**src/rtl/scariv_muldiv_issue_sched.sv**
```systemverilog
// Mul/div issue scheduler: holds dispatched ops, tracks operand wakeup, issues the oldest ready op.
// Optional SCARIV_MULDIV_SCHED_PERF_EN adds issue and stall performance counters.
module scariv_muldiv_issue_sched #(
   parameter int ENTRY_SIZE = 8,
   parameter int OP_W       = 6,
   parameter int RNID_W     = 7,
   parameter int BR_MASK_W  = 4,
   parameter int TAG_W      = 6
) (
   input  logic                         i_clk,
   input  logic                         i_reset,
   input  logic                         i_disp_valid,
   output logic                         o_disp_ready,
   input  logic [OP_W-1:0]              i_disp_op,
   input  logic                         i_disp_is_div,
   input  logic [TAG_W-1:0]             i_disp_tag,
   input  logic [BR_MASK_W-1:0]         i_disp_br_mask,
   input  logic [RNID_W-1:0]            i_disp_rs1_rnid,
   input  logic                         i_disp_rs1_ready,
   input  logic [RNID_W-1:0]            i_disp_rs2_rnid,
   input  logic                         i_disp_rs2_ready,
   input  logic                         i_wake_valid,
   input  logic [RNID_W-1:0]            i_wake_rnid,
   input  logic                         i_pipe_stall,
   output logic                         o_issue_valid,
   output logic [OP_W-1:0]              o_issue_op,
   output logic [TAG_W-1:0]             o_issue_tag,
   output logic [BR_MASK_W-1:0]         o_issue_br_mask,
   output logic [ENTRY_SIZE-1:0]        o_issue_index_oh,
   input  logic                         i_div_done,
   input  logic                         i_commit_flush,
   input  logic                         i_br_update,
   input  logic [$clog2(BR_MASK_W)-1:0] i_br_tag,
   input  logic                         i_br_mispredict
`ifdef SCARIV_MULDIV_SCHED_PERF_EN
   ,
   output logic [31:0]                  o_perf_issue_cnt,
   output logic [31:0]                  o_perf_stall_cnt
`endif
);

   localparam int IDX_W = $clog2(ENTRY_SIZE);

   logic [ENTRY_SIZE-1:0] valid_q, valid_d;
   logic [ENTRY_SIZE-1:0] is_div_q, is_div_d;
   logic [ENTRY_SIZE-1:0] rs1_rdy_q, rs1_rdy_d;
   logic [ENTRY_SIZE-1:0] rs2_rdy_q, rs2_rdy_d;
   logic [OP_W-1:0]       op_q [ENTRY_SIZE];
   logic [OP_W-1:0]       op_d [ENTRY_SIZE];
   logic [TAG_W-1:0]      tag_q [ENTRY_SIZE];
   logic [TAG_W-1:0]      tag_d [ENTRY_SIZE];
   logic [BR_MASK_W-1:0]  br_mask_q [ENTRY_SIZE];
   logic [BR_MASK_W-1:0]  br_mask_d [ENTRY_SIZE];
   logic [RNID_W-1:0]     rs1_rnid_q [ENTRY_SIZE];
   logic [RNID_W-1:0]     rs1_rnid_d [ENTRY_SIZE];
   logic [RNID_W-1:0]     rs2_rnid_q [ENTRY_SIZE];
   logic [RNID_W-1:0]     rs2_rnid_d [ENTRY_SIZE];
   // age_q[i][j] = 1: entry j is older than entry i
   logic [ENTRY_SIZE-1:0] age_q [ENTRY_SIZE];
   logic [ENTRY_SIZE-1:0] age_d [ENTRY_SIZE];
   logic                  div_busy_q, div_busy_d;
   logic [BR_MASK_W-1:0]  div_mask_q, div_mask_d;

   logic [ENTRY_SIZE-1:0] kill;
   logic [ENTRY_SIZE-1:0] eligible;
   logic [ENTRY_SIZE-1:0] sel_oh;
   logic [BR_MASK_W-1:0]  br_clr;
   logic [IDX_W-1:0]      free_idx;
   logic                  disp_fire;
   logic                  disp_kill;
   logic                  issue_fire;
   logic                  div_issue;
   logic                  mispred;
   logic [OP_W-1:0]       sel_op;
   logic [TAG_W-1:0]      sel_tag;
   logic [BR_MASK_W-1:0]  sel_br_mask;

   assign o_disp_ready = ~&valid_q;
   assign disp_fire    = i_disp_valid & o_disp_ready;
   assign mispred      = i_br_update & i_br_mispredict;

   always_comb begin
      br_clr = '0;
      if (i_br_update && !i_br_mispredict) begin
         br_clr[i_br_tag] = 1'b1;
      end
      free_idx = '0;
      for (int i = ENTRY_SIZE - 1; i >= 0; i--) begin
         if (!valid_q[i]) begin
            free_idx = IDX_W'(i);
         end
      end
      for (int i = 0; i < ENTRY_SIZE; i++) begin
         kill[i]     = i_commit_flush | (mispred & br_mask_q[i][i_br_tag]);
         eligible[i] = valid_q[i] & rs1_rdy_q[i] & rs2_rdy_q[i] & ~kill[i] &
                       (~is_div_q[i] | ~div_busy_q);
      end
      for (int i = 0; i < ENTRY_SIZE; i++) begin
         sel_oh[i] = eligible[i] & ~|(age_q[i] & eligible);
      end
      sel_op      = '0;
      sel_tag     = '0;
      sel_br_mask = '0;
      for (int i = 0; i < ENTRY_SIZE; i++) begin
         if (sel_oh[i]) begin
            sel_op      = sel_op | op_q[i];
            sel_tag     = sel_tag | tag_q[i];
            sel_br_mask = sel_br_mask | br_mask_q[i];
         end
      end
      issue_fire = |eligible & ~i_pipe_stall & ~i_commit_flush;
      div_issue  = issue_fire & |(sel_oh & is_div_q);
   end

   assign o_issue_valid    = issue_fire;
   assign o_issue_op       = issue_fire ? sel_op : '0;
   assign o_issue_tag      = issue_fire ? sel_tag : '0;
   assign o_issue_br_mask  = issue_fire ? (sel_br_mask & ~br_clr) : '0;
   assign o_issue_index_oh = issue_fire ? sel_oh : '0;
   assign disp_kill        = i_commit_flush | (mispred & i_disp_br_mask[i_br_tag]);

   always_comb begin
      is_div_d   = is_div_q;
      op_d       = op_q;
      tag_d      = tag_q;
      rs1_rnid_d = rs1_rnid_q;
      rs2_rnid_d = rs2_rnid_q;
      age_d      = age_q;
      for (int i = 0; i < ENTRY_SIZE; i++) begin
         valid_d[i]   = valid_q[i] & ~kill[i] & ~(issue_fire & sel_oh[i]);
         rs1_rdy_d[i] = rs1_rdy_q[i] | (i_wake_valid & (rs1_rnid_q[i] == i_wake_rnid));
         rs2_rdy_d[i] = rs2_rdy_q[i] | (i_wake_valid & (rs2_rnid_q[i] == i_wake_rnid));
         br_mask_d[i] = br_mask_q[i] & ~br_clr;
      end
      if (disp_fire) begin
         valid_d[free_idx]    = ~disp_kill;
         is_div_d[free_idx]   = i_disp_is_div;
         op_d[free_idx]       = i_disp_op;
         tag_d[free_idx]      = i_disp_tag;
         br_mask_d[free_idx]  = i_disp_br_mask & ~br_clr;
         rs1_rnid_d[free_idx] = i_disp_rs1_rnid;
         rs2_rnid_d[free_idx] = i_disp_rs2_rnid;
         rs1_rdy_d[free_idx]  = i_disp_rs1_ready |
                                (i_wake_valid & (i_disp_rs1_rnid == i_wake_rnid));
         rs2_rdy_d[free_idx]  = i_disp_rs2_ready |
                                (i_wake_valid & (i_disp_rs2_rnid == i_wake_rnid));
         // stale column bits from a previous occupant of this slot are cleared here
         for (int r = 0; r < ENTRY_SIZE; r++) begin
            age_d[r][free_idx] = 1'b0;
         end
         age_d[free_idx] = valid_q;
      end

      div_mask_d = div_mask_q & ~br_clr;
      div_busy_d = div_busy_q;
      if (i_commit_flush) begin
         div_busy_d = 1'b0;
      end else if (div_issue) begin
         div_busy_d = 1'b1;
         div_mask_d = sel_br_mask & ~br_clr;
      end else if (i_div_done || (mispred && div_mask_q[i_br_tag])) begin
         div_busy_d = 1'b0;
      end
   end

   always_ff @(posedge i_clk or posedge i_reset) begin
      if (i_reset) begin
         valid_q    <= '0;
         is_div_q   <= '0;
         rs1_rdy_q  <= '0;
         rs2_rdy_q  <= '0;
         div_busy_q <= 1'b0;
         div_mask_q <= '0;
         for (int i = 0; i < ENTRY_SIZE; i++) begin
            op_q[i]       <= '0;
            tag_q[i]      <= '0;
            br_mask_q[i]  <= '0;
            rs1_rnid_q[i] <= '0;
            rs2_rnid_q[i] <= '0;
            age_q[i]      <= '0;
         end
      end else begin
         valid_q    <= valid_d;
         is_div_q   <= is_div_d;
         rs1_rdy_q  <= rs1_rdy_d;
         rs2_rdy_q  <= rs2_rdy_d;
         div_busy_q <= div_busy_d;
         div_mask_q <= div_mask_d;
         op_q       <= op_d;
         tag_q      <= tag_d;
         br_mask_q  <= br_mask_d;
         rs1_rnid_q <= rs1_rnid_d;
         rs2_rnid_q <= rs2_rnid_d;
         age_q      <= age_d;
      end
   end

`ifdef SCARIV_MULDIV_SCHED_PERF_EN
   logic [31:0] perf_issue_q, perf_stall_q;

   always_ff @(posedge i_clk or posedge i_reset) begin
      if (i_reset) begin
         perf_issue_q <= '0;
         perf_stall_q <= '0;
      end else begin
         if (issue_fire) begin
            perf_issue_q <= perf_issue_q + 32'd1;
         end
         if (|eligible && i_pipe_stall) begin
            perf_stall_q <= perf_stall_q + 32'd1;
         end
      end
   end

   assign o_perf_issue_cnt = perf_issue_q;
   assign o_perf_stall_cnt = perf_stall_q;
`endif

endmodule

```
**config.mk**
```make
export PLATFORM = ihp-sg13g2
export DESIGN_NAME = scariv_muldiv_issue_sched
export DESIGN_NICKNAME = d
export VERILOG_FILES = /design/src/rtl/scariv_muldiv_issue_sched.sv
export SDC_FILE = /design/constraint.sdc
export NUM_CORES = 1
export LEC_CHECK = 0
export BUFFER_PORTS_ARGS = -buffer_cell sg13g2_buf_2
export CORE_ASPECT_RATIO = 1.75
export CORE_MARGIN = 20
export CORE_UTILIZATION = 50
export DETAILED_ROUTE_END_ITERATION = 6
export GPL_ROUTABILITY_DRIVEN = 0
export PLACE_DENSITY = 0.69
export REMOVE_ABC_BUFFERS = 1
export SYNTH_ARGS = -nofsm -noshare
export SYNTH_HDL_FRONTEND = slang
export SYNTH_SLANG_ARGS = --single-unit
```
**constraint.sdc**
```tcl
create_clock -name i_clk -period 16.3 [get_ports i_clk]
set_input_delay 1.63 -clock i_clk [delete_from_list [all_inputs] [get_ports i_clk]]
set_output_delay 1.63 -clock i_clk [all_outputs]
set_load 0.01 [all_outputs]
```
==> impl_results.md, run 1 <==
* Outcome: complete, no violations
* Worst-Skew Late Latency at 290 ps
* H-tree depth at 3
* Port Buf Inserts at between 70 and 80
* Root Driver: buf_16
* Height of the die at roughly 380 um
* WP buf/inv at 6
* First-pass GRT wire length at roughly 110000 um
* Synth warn at 1
* Worst setup SP type: primary input
* Syn Inst Count at ~1700
* Crit path capture type: output pin
* ANT cells at 0
* WL per Instance at 39.9 um
* Pwr dens at 63.7 nW/um^2
* CP Cell Sequence: buf_2, buf_1, buf_1, mux2_1, nand2_1, buf_1, and4_1, nand4_1, nor2_2, buf_1, a22oi_1, nand4_1, and2_1, buf_2
* Pwr Total at 2210 uW
* Die area at a little under 90000 um^2
* Min Tclk post-route at 5990 ps
* Avg Cell Area, Syn at around 19 um^2
* Post-DP HPWL at 56400 um
* Final setup viols at 0
* PnR worst setup slack at 10310 ps
* DRT antenna net count at 0
* CTS tree: done
* Synth Register Bits at 341
* DR pass1 iterations at 5
* Fin. max-slew vios at 0
* Post-CTS Setup Bufs at 0
* Antenna violations before repair at 0
* Critical Path AT at between 4000 and 5000 ps
* Synth top area cells: dfrbpq_1 52%, mux2_1 13%, xnor2_1 5.7%
* Pre-CTS setup slack at approximately 10000 ps
* Area of the mapped netlist at 32400 um^2
* DIE WIDTH at between 200 and 250 um
* Total congestion overflow at 0
* DRC Markers at 0
* # Taps at 0
* DR vias at between 10000 and 15000
* GRT Resource Usage Total at 10.9%
* Cell area after layout at 34800 um^2
* Area grow syn2layout at 7.48%
* Leak pwr at around 2.0 uW
* Initial core utilization at 50.7%
* Iteration-0 DRC Markers at 1068
* RSZ-0062 raised after global routing: no
* I/O Pins at 77
* Vias in the first global route at 13600
* Largest delay contributor family on the critical path: simple AND/OR/NAND/NOR gates
* Setup TNS at 0 ps
* Worst EP required at 14670 ps
* Clock Path Buffers at 3
* Min-delay worst type: reg2reg
* Fin nets at 1872
* Unique masters post-synth at 38
* Critical path class: in2out
* Clk_skew at 18.3 ps
* CTS resizes at 0
* CTS Buf Count at 52
* Post-Route WL at 72900 um
* # clock sinks at 341
* Area after DPL at between 30000 and 40000 um^2
* Max_slew headroom at 71.2%
* Rows at 88
* Max-cap violations at 0
* Fraction of layout cells with a size suffix above 1 at 9.64%
* Synth top area share at 51.6%
* Final critical-path share of the clock period at 36.7%
* Slowest stage delay, CP at 600 ps
* Final Hold Vio Count at 0
* CTS Hold Bufs at 0
* Worst VDD drop at roughly 0.85 mV
* Max-fanout violation count at 0
* Clk pin slew, worst setup/hold paths at 20 ps
* Layout filler cell count at 3367
* Vias per inst at 7.53
* Largest net degree at the start of global routing at 9
* Core Box Area at 63900 um^2
* Proportion of synthesized chip area in sequential cells at 51.6%
* Largest area contributor in the netlist: dfrbpq_1
* CP max FO at 8
* Slowest cell on crit path: nand4_1
* Cell mode on critical path: buf_1
* Slew @ Worst Pin at between 700 and 800 ps
* Max Freq at 167 MHz
-- metrics by stage --
| stage | std cells | hold slack [ps] | utilization [%] |
|---|---|---|---|
| 2_1_floorplan | 1488 | 251 | - |
| 3_3_place_gp | 1767 | 265 | 50.4 |
| 3_5_place_dp | 1767 | 265 | 50.4 |
| 4_1_cts | 1825 | 280 | 54.5 |
| 5_1_grt | 1825 | 291 | 54.5 |
| 6_report | 1825 | 274 | 54.5 |
-- synthesized netlist by cell type --
| cell | n |
|---|---|
| a21o_1 | 19 |
| a21oi_1 | 82 |
| a21oi_2 | 5 |
| a22oi_1 | 60 |
| and2_1 | 40 |
| and3_1 | 3 |
| and3_2 | 1 |
| and4_1 | 10 |
| buf_1 | 81 |
| buf_16 | 4 |
| buf_2 | 24 |
| buf_4 | 42 |
| buf_8 | 32 |
| dfrbpq_1 | 341 |
| inv_1 | 85 |
| inv_4 | 1 |
| mux2_1 | 230 |
| mux4_1 | 2 |
| nand2_1 | 121 |
| nand2_2 | 3 |
| nand2b_1 | 14 |
| nand2b_2 | 8 |
| nand3_1 | 15 |
| nand3b_1 | 1 |
| nand4_1 | 123 |
| nor2_1 | 48 |
| nor2_2 | 9 |
| nor2b_1 | 18 |
| nor2b_2 | 7 |
| nor3_1 | 60 |
| nor3_2 | 6 |
| nor4_1 | 8 |
| nor4_2 | 2 |
| o21ai_1 | 36 |
| or2_1 | 2 |
| or3_1 | 1 |
| or4_1 | 1 |
| xnor2_1 | 126 |
-- cells in the final DEF, fill, tap and decap left out, drive strengths merged, types with 15 or more instances in the layout --
cell type	netlist	layout
a21oi	87	87
and2	40	40
nor2b	25	25
o21ai	36	36
nand2b	22	22
nor3	66	66
nand4	123	123
a22oi	60	60
inv	86	86
mux2	230	230
buf	183	337
nand3	15	15
nand2	124	124
xnor2	126	126
nor2	57	57
dfrbpq	341	341
a21o	19	19
-- state kept, by name, indices dropped and copies added, names as in the netlist, 32 cells and up --
| register | cells |
|---|---|
| age_q | 64 |
| br_mask_q | 32 |
| op_q | 48 |
| rs1_rnid_q | 56 |
| rs2_rnid_q | 56 |
| tag_q | 48 |
-- where the power goes --
group	switching [uW]	total, uW	internal [uW]
Clock	257	771	512
Sequential	40.5	1290	1240
Combinational	83.9	158	73.8
-- logic make-up after synthesis --
logic type             Yosys count  share of synthesized area (%)
flip-flops                     341                           51.6
buffers and inverters          269                           8.73
XOR/XNOR                       126                           5.65
AO/OA/AOI/OAI                  202                           6.29
multiplexers                   232                           13.1
AND/OR/NAND/NOR                501                           14.6
-- path summary, 6_finish.rpt --
path	from	endpoint	cells past startpoint	slack [ps]
setup / recovery	i_br_tag[1]	o_issue_op[4]	14	10310
hold reg to reg	age_q[35]	age_q[35]	1	270
min in group asynchronous	i_reset	rs2_rnid_q[4]	2	1770
max in group asynchronous	i_reset	br_mask_q[6]	6	13440
hold / removal	age_q[35]	age_q[35]	1	270
setup reg to reg	valid_q[0]	tag_q[0]	12	13300
-- per-layer routing --
metal / global-route usage (%) / part of all wire, % / up-vias / wire, um
Metal1: - / - / 6335 / -
Metal3: 14.1 / 38 / 688 / 27400
Metal4: 1.87 / 9.8 / 14 / 7120
Metal2: 29.4 / 53 / 6708 / 38300
Metal5: 0 / 0.096 / - / 70
-- layout make-up --
type                    count  area [um^2]  share of cell area (%)
multi-input cells        1061        12800                    36.9
flip-flops and latches    341        16700                    48.0
clock buffers              58         2610                    7.50
inverters                  86          474                    1.36
repair buffers            279         2160                    6.22
No activity file was read; power rests on OpenSTA's default activity.
==> run 2: changes to the inputs <==
Clock period 16.3 ns to 5.7 ns, I/O delays scaled along.
==> run 2 against run 1 <==
Effect of this change:
- clock power grew to 2.8 times the previous value
- clock skew decreased by 9.6 ps
- critical path depth decreased by 1
- routed wire length is 0.71% lower
- total power rose to 2.9 times the previous value
- critical path type unchanged
- combinational power rose to 2.8 times the previous value
- global-route usage shrank 0.067 points
- register-to-register slack lost 10000 ps
- final cell count unchanged
- core utilization hardly changed
- highest routed layer unchanged
- via count shrank 0.76%
- worst hold slack better by 1.1 ps
==> impl_results.md, run 2 (synthesis results as in run 1) <==
* # clock sinks at 341
* Area of the multi-input gates at 12800 um^2
* Worst-Skew Late Latency at 280 ps
* Post-Route WL at 72400 um
* ANT cells at 0
* Clk_skew at 8.70 ps
* Fin nets at between 1500 and 2000
* Fin. max-slew vios at 0
* DRT antenna net count at 0
* Clk pin slew, worst setup/hold paths at ~20 ps
* # Taps at 0
* H-tree depth at 3
* Top flop regs: age_q (64), rs1_rnid_q (56), rs2_rnid_q (56)
* DR pass1 iterations at 5
* Clock Path Buffers at 3
* Port Buf Inserts at 76
* Commonest non-fill, non-tap cells in the layout: 341 x dfrbpq_1, 230 x mux2_1, 202 x buf_1
* DRC Markers at 0
* Min-delay worst type: reg2reg
* CP max FO at 8
* Max-fanout violation count at 0
* CTS Buf Count at 52
* Die area at 87500 um^2
* Final Hold Vio Count at 0
* Final critical-path share of the clock period at 62.9%
* Slew @ Worst Pin at 702 ps
* R2r setup slk at slightly below 3000 ps
* Core Box Area at 63900 um^2
* Critical Path AT at 3020 ps
* DIE WIDTH at 232 um
* Largest net degree at the start of global routing at 9
* Final setup viols at 0
* Iteration-0 DRC Markers at 1122
* Pwr dens at 182 nW/um^2
* Max_slew headroom at 72.0%
* Max reg flops at 64
* RSZ-0062 raised after global routing: no
* Crit path capture type: output pin
* Pwr Total at roughly 6300 uW
* I/O Pins at 77
* Max Freq at 279 MHz
* Vias per inst at 7.47
* Min Tclk post-route at 3590 ps
* Rows at 88
* Area grow syn2layout at 7.48%
* CTS tree: done
* Fraction of layout cells with a size suffix above 1 at 9.70%
* WL per Instance at 39.7 um
* Vias in the first global route at 13500
* Layout filler cell count at 3330
* Post-DP HPWL at 56200 um
* Reg area at 16700 um^2
* Initial core utilization at 50.7%
* Outcome: complete, no violations
* Worst VDD drop at 2.81 mV
* PnR worst setup slack at 2110 ps
* Worst EP required at 5130 ps
* Critical path class: in2out
* Total congestion overflow at 0
* CTS resizes at 0
* DR vias at roughly 14000
* Height of the die at 377 um
* Root Driver: buf_16
* Most common library cell in the layout ignoring fill and taps: dfrbpq_1
* First-pass GRT wire length at 107000 um
* Pre-CTS setup slack at 2210 ps
* Antenna violations before repair at 0
* Leak pwr at approximately 2 uW
* Max-cap violations at 0
* Worst setup SP type: primary input
* Top reg by flops: age_q
* Post-CTS Setup Bufs at 0
* CTS Hold Bufs at 0
* GRT Resource Usage Total at 10.8%
run 2: cell types whose count changed in the layout (fill, tap and decap cells not counted):
cell / change
buf_1: -1
buf_2: +1
run 2: path summary, 6_finish.rpt:
check | end | depth (start not counted) | from
max | o_issue_op[3] | 13 | i_br_tag[1]
min | age_q[49] | 1 | age_q[49]
max reg2reg | tag_q[0] | 10 | valid_q[2]
min reg2reg | age_q[49] | 1 | age_q[49]
max in group asynchronous | br_mask_q[15] | 8 | i_reset
min in group asynchronous | rs2_rnid_q[4] | 2 | i_reset
run 2: layout make-up:
type	count	area share, %
repair buffers	279	6.22
flip-flops and latches	341	48.0
inverters	86	1.36
clock buffers	58	7.50
multi-input cells	1061	36.9
run 2: critical path: stages:
cell     delay [ps]
buf_2           120
buf_1           240
mux2_1          220
nand2_1          80
buf_1           170
and4_1          200
nand4_1         510
nor2_2          290
buf_1           250
a22oi_1         100
nand4_1          70
and2_1          100
buf_2            80
run 2: power by group:
| group | internal [uW] | switching [uW] |
|---|---|---|
| Combinational | 211 | 236 |
| Sequential | 3560 | 118 |
| Clock | 1470 | 727 |
| Total | 5240 | 1080 |
run 2: per-layer routing:
| layer | part of all wire [%] | routed length, um | vias to the layer above | track usage [%] |
|---|---|---|---|---|
| Metal2 | 51 | 37000 | 6525 | 28.2 |
| Metal1 | - | - | 6343 | - |
| Metal4 | 11 | 7650 | 20 | 2.35 |
| Metal5 | 0.095 | 69 | - | 0 |
| Metal3 | 38 | 27600 | 752 | 14.4 |
run 2: stage by stage:
step	cells	util (%)	setup TNS [ps]	instance area (um^2)	hold WS, ps
2_1_floorplan	1488	-	-280140	30000	251
3_3_place_gp	1767	50.4	0	32200	266
3_5_place_dp	1767	50.4	0	32200	266
4_1_cts	1825	54.5	0	34800	276
5_1_grt	1825	54.5	0	34800	285
6_report	1825	54.5	0	34800	276
==> run 3: changes to the inputs <==
Settings changed: PLACE_DENSITY 0.69 to 0.72.
Clock period 5.7 ns to 3.1 ns, I/O delays scaled along.
==> run 3 against run 2 <==
Effect of this change:
- die area did not move
- clock power rose by 84%
- non-clock buffer count rose by 26
- sequential power rose by 84%
- via count rose by 1.3%
- flip-flop and latch count did not move
- worst setup slack got worse by 1800 ps
- sequential share of layout area fell by 0.32 points
- combinational power rose by 88%
- critical path type unchanged
- critical endpoint is now o_issue_op[0]
- highest routed layer unchanged
==> impl_results.md, run 3 (synthesis results as in run 1) <==
* Outcome: complete, no violations
* # clock sinks at 341
* CTS Buf Count at 52
* DR vias at between 10000 and 15000
* Critical Path AT at 2450 ps
* Top reg by flops: age_q
* Clock power frac at 34.7%
* Clk_skew at 10.2 ps
* Worst EP required at 2790 ps
* Largest net degree at the start of global routing at 9
* Height of the die at about 380 um
* WP buf/inv at 5
* Area of the multi-input gates at 12800 um^2
* Slew @ Worst Pin at 541 ps
* Max reg flops at 64
* Top flop regs: age_q (64), rs1_rnid_q (56), rs2_rnid_q (56)
* Fin nets at 1898
* P_sw at 2010 uW
* Antenna violations before repair at 0
* Port Buf Inserts at 76
* Vias per inst at between 7 and 8
* Hold WS at 258 ps
* ANT cells at 0
* # Taps at 0
* DRC Markers at 0
* DR pass1 iterations at 5
* Final Hold Vio Count at 0
* CTS resizes at 0
* Most common library cell in the layout ignoring fill and taps: dfrbpq_1
* Layout filler cell count at 3340
* Critical path class: in2out
* DRT antenna net count at 0
* Vias in the first global route at 13900
* Worst-Skew Late Latency at 280 ps
* Min-delay worst type: in2reg
* Combinational fraction of design power at 7.2%
* Min Tclk post-route at roughly 2800 ps
* Max Freq at 362 MHz
* Worst setup SP type: primary input
* Final Util at a little over half
* CTS Hold Bufs at 0
* Worst VDD drop at approximately 11 mV
* Area grow syn2layout at 8.21%
* Register share of total power at between 50% and 60%
* Largest delay contributor family on the critical path: simple AND/OR/NAND/NOR gates
* Clock Path Buffers at 3
* Initial core utilization at 50.7%
* Cell mode on critical path: buf_1
* Post-Route WL at 73000 um
* Final setup viols at 0
* Clk pin slew, worst setup/hold paths at around 20 ps
* CP Cell Sequence: buf_2, buf_1, mux2_1, nand2_1, buf_1, nand4_1, or4_1, nor2_2, buf_1, a22oi_1, nand4_1, and2_1, buf_2
* Iteration-0 DRC Markers at about 1200
* WL per Instance at slightly below 40 um
* Reg area at 16700 um^2
* I/O Pins at 77
* Crit path capture type: output pin
* RSZ-0062 raised after global routing: no
* Core Box Area at roughly 64000 um^2
* Post-CTS Setup Bufs at 0
* CP max FO at 8
* Fraction of layout cells with a size suffix above 1 at a little over 10%
* Commonest non-fill, non-tap cells in the layout: 341 x dfrbpq_1, 230 x mux2_1, 218 x buf_1
* Int Power at a little under 10000 uW
* H-tree depth at 3
* CTS tree: done
* Pwr dens at 332 nW/um^2
* Max_slew headroom at 78.4%
* DIE WIDTH at 232 um
* Root Driver: buf_16
* Final critical-path share of the clock period at 89.1%
* Die area at between 80000 and 90000 um^2
* Max-cap violations at 0
* Slowest stage delay, CP at 340 ps
* Slowest cell on crit path: or4_1
* Leak pwr at 2.03 uW
* Sw Share at 17.2%
* Total congestion overflow at 0
* First-pass GRT wire length at about 110000 um
* Rows at 88
* Max-fanout violation count at 0
* Fin. max-slew vios at 0
* Post-DP HPWL at 56800 um
* GRT Resource Usage Total at 10.9%
run 3: cell count changes in the layout (fill, tap and decap cells not counted), sizes merged:
| cell | before | now |
|---|---|---|
| buf | 337 | 363 |
run 3: final timing paths:
check / from / to / slack (ps) / cells past startpoint
max in group asynchronous: i_reset / tag_q[11] / 1550 / 7
min in group asynchronous: i_reset / rs2_rnid_q[1] / 520 / 2
min: i_div_done / div_busy_q / 260 / 4
min reg2reg: age_q[56] / age_q[56] / 280 / 1
max reg2reg: valid_q[6] / rs1_rnid_q[4] / 800 / 11
max: i_br_tag[1] / o_issue_op[0] / 340 / 13
run 3: area by class of cell:
type	count	area share, %
clock buffers	58	7.45
repair buffers	305	6.85
multi-input cells	1061	36.6
inverters	86	1.35
flip-flops and latches	341	47.7
run 3: routing by layer:
metal	routed length (um)	global-route usage, %
Metal4	7620	2.15
Metal5	71	0
Metal3	27500	14.3
Metal2	37800	29.2
run 3: power groups by stage:
| stage | combinational, uW | sequential [uW] | clock [uW] |
|---|---|---|---|
| after global routing | 917 | 6790 | 4190 |
| after global placement | 802 | 6790 | 0 |
| after floorplan | 542 | 6820 | 0 |
| after detailed placement | 825 | 6800 | 0 |
| final | 842 | 6760 | 4040 |
| after CTS | 833 | 6760 | 4040 |
run 3: worst register-to-register path, delay by kind of cell (launching register included):
kind	cells	stage delay, ps
simple gates	2	640
compound gates	3	380
buf+inv	5	690
mux	1	200
flops	1	260
run 3: per-stage QoR:
| step | power [uW] | setup TNS (ps) | setup slack [ps] | std cells | instance area, um^2 |
|---|---|---|---|---|---|
| floorplan | 7360 | -1078080 | -3160 | 1488 | 30000 |
| global placement | 7600 | 0 | 483 | 1793 | 32400 |
| detailed placement | 7630 | 0 | 390 | 1793 | 32400 |
| CTS | 11600 | 0 | 369 | 1851 | 35000 |
| global route | 11900 | 0 | 185 | 1851 | 35000 |
| finish | 11600 | 0 | 337 | 1851 | 35000 |
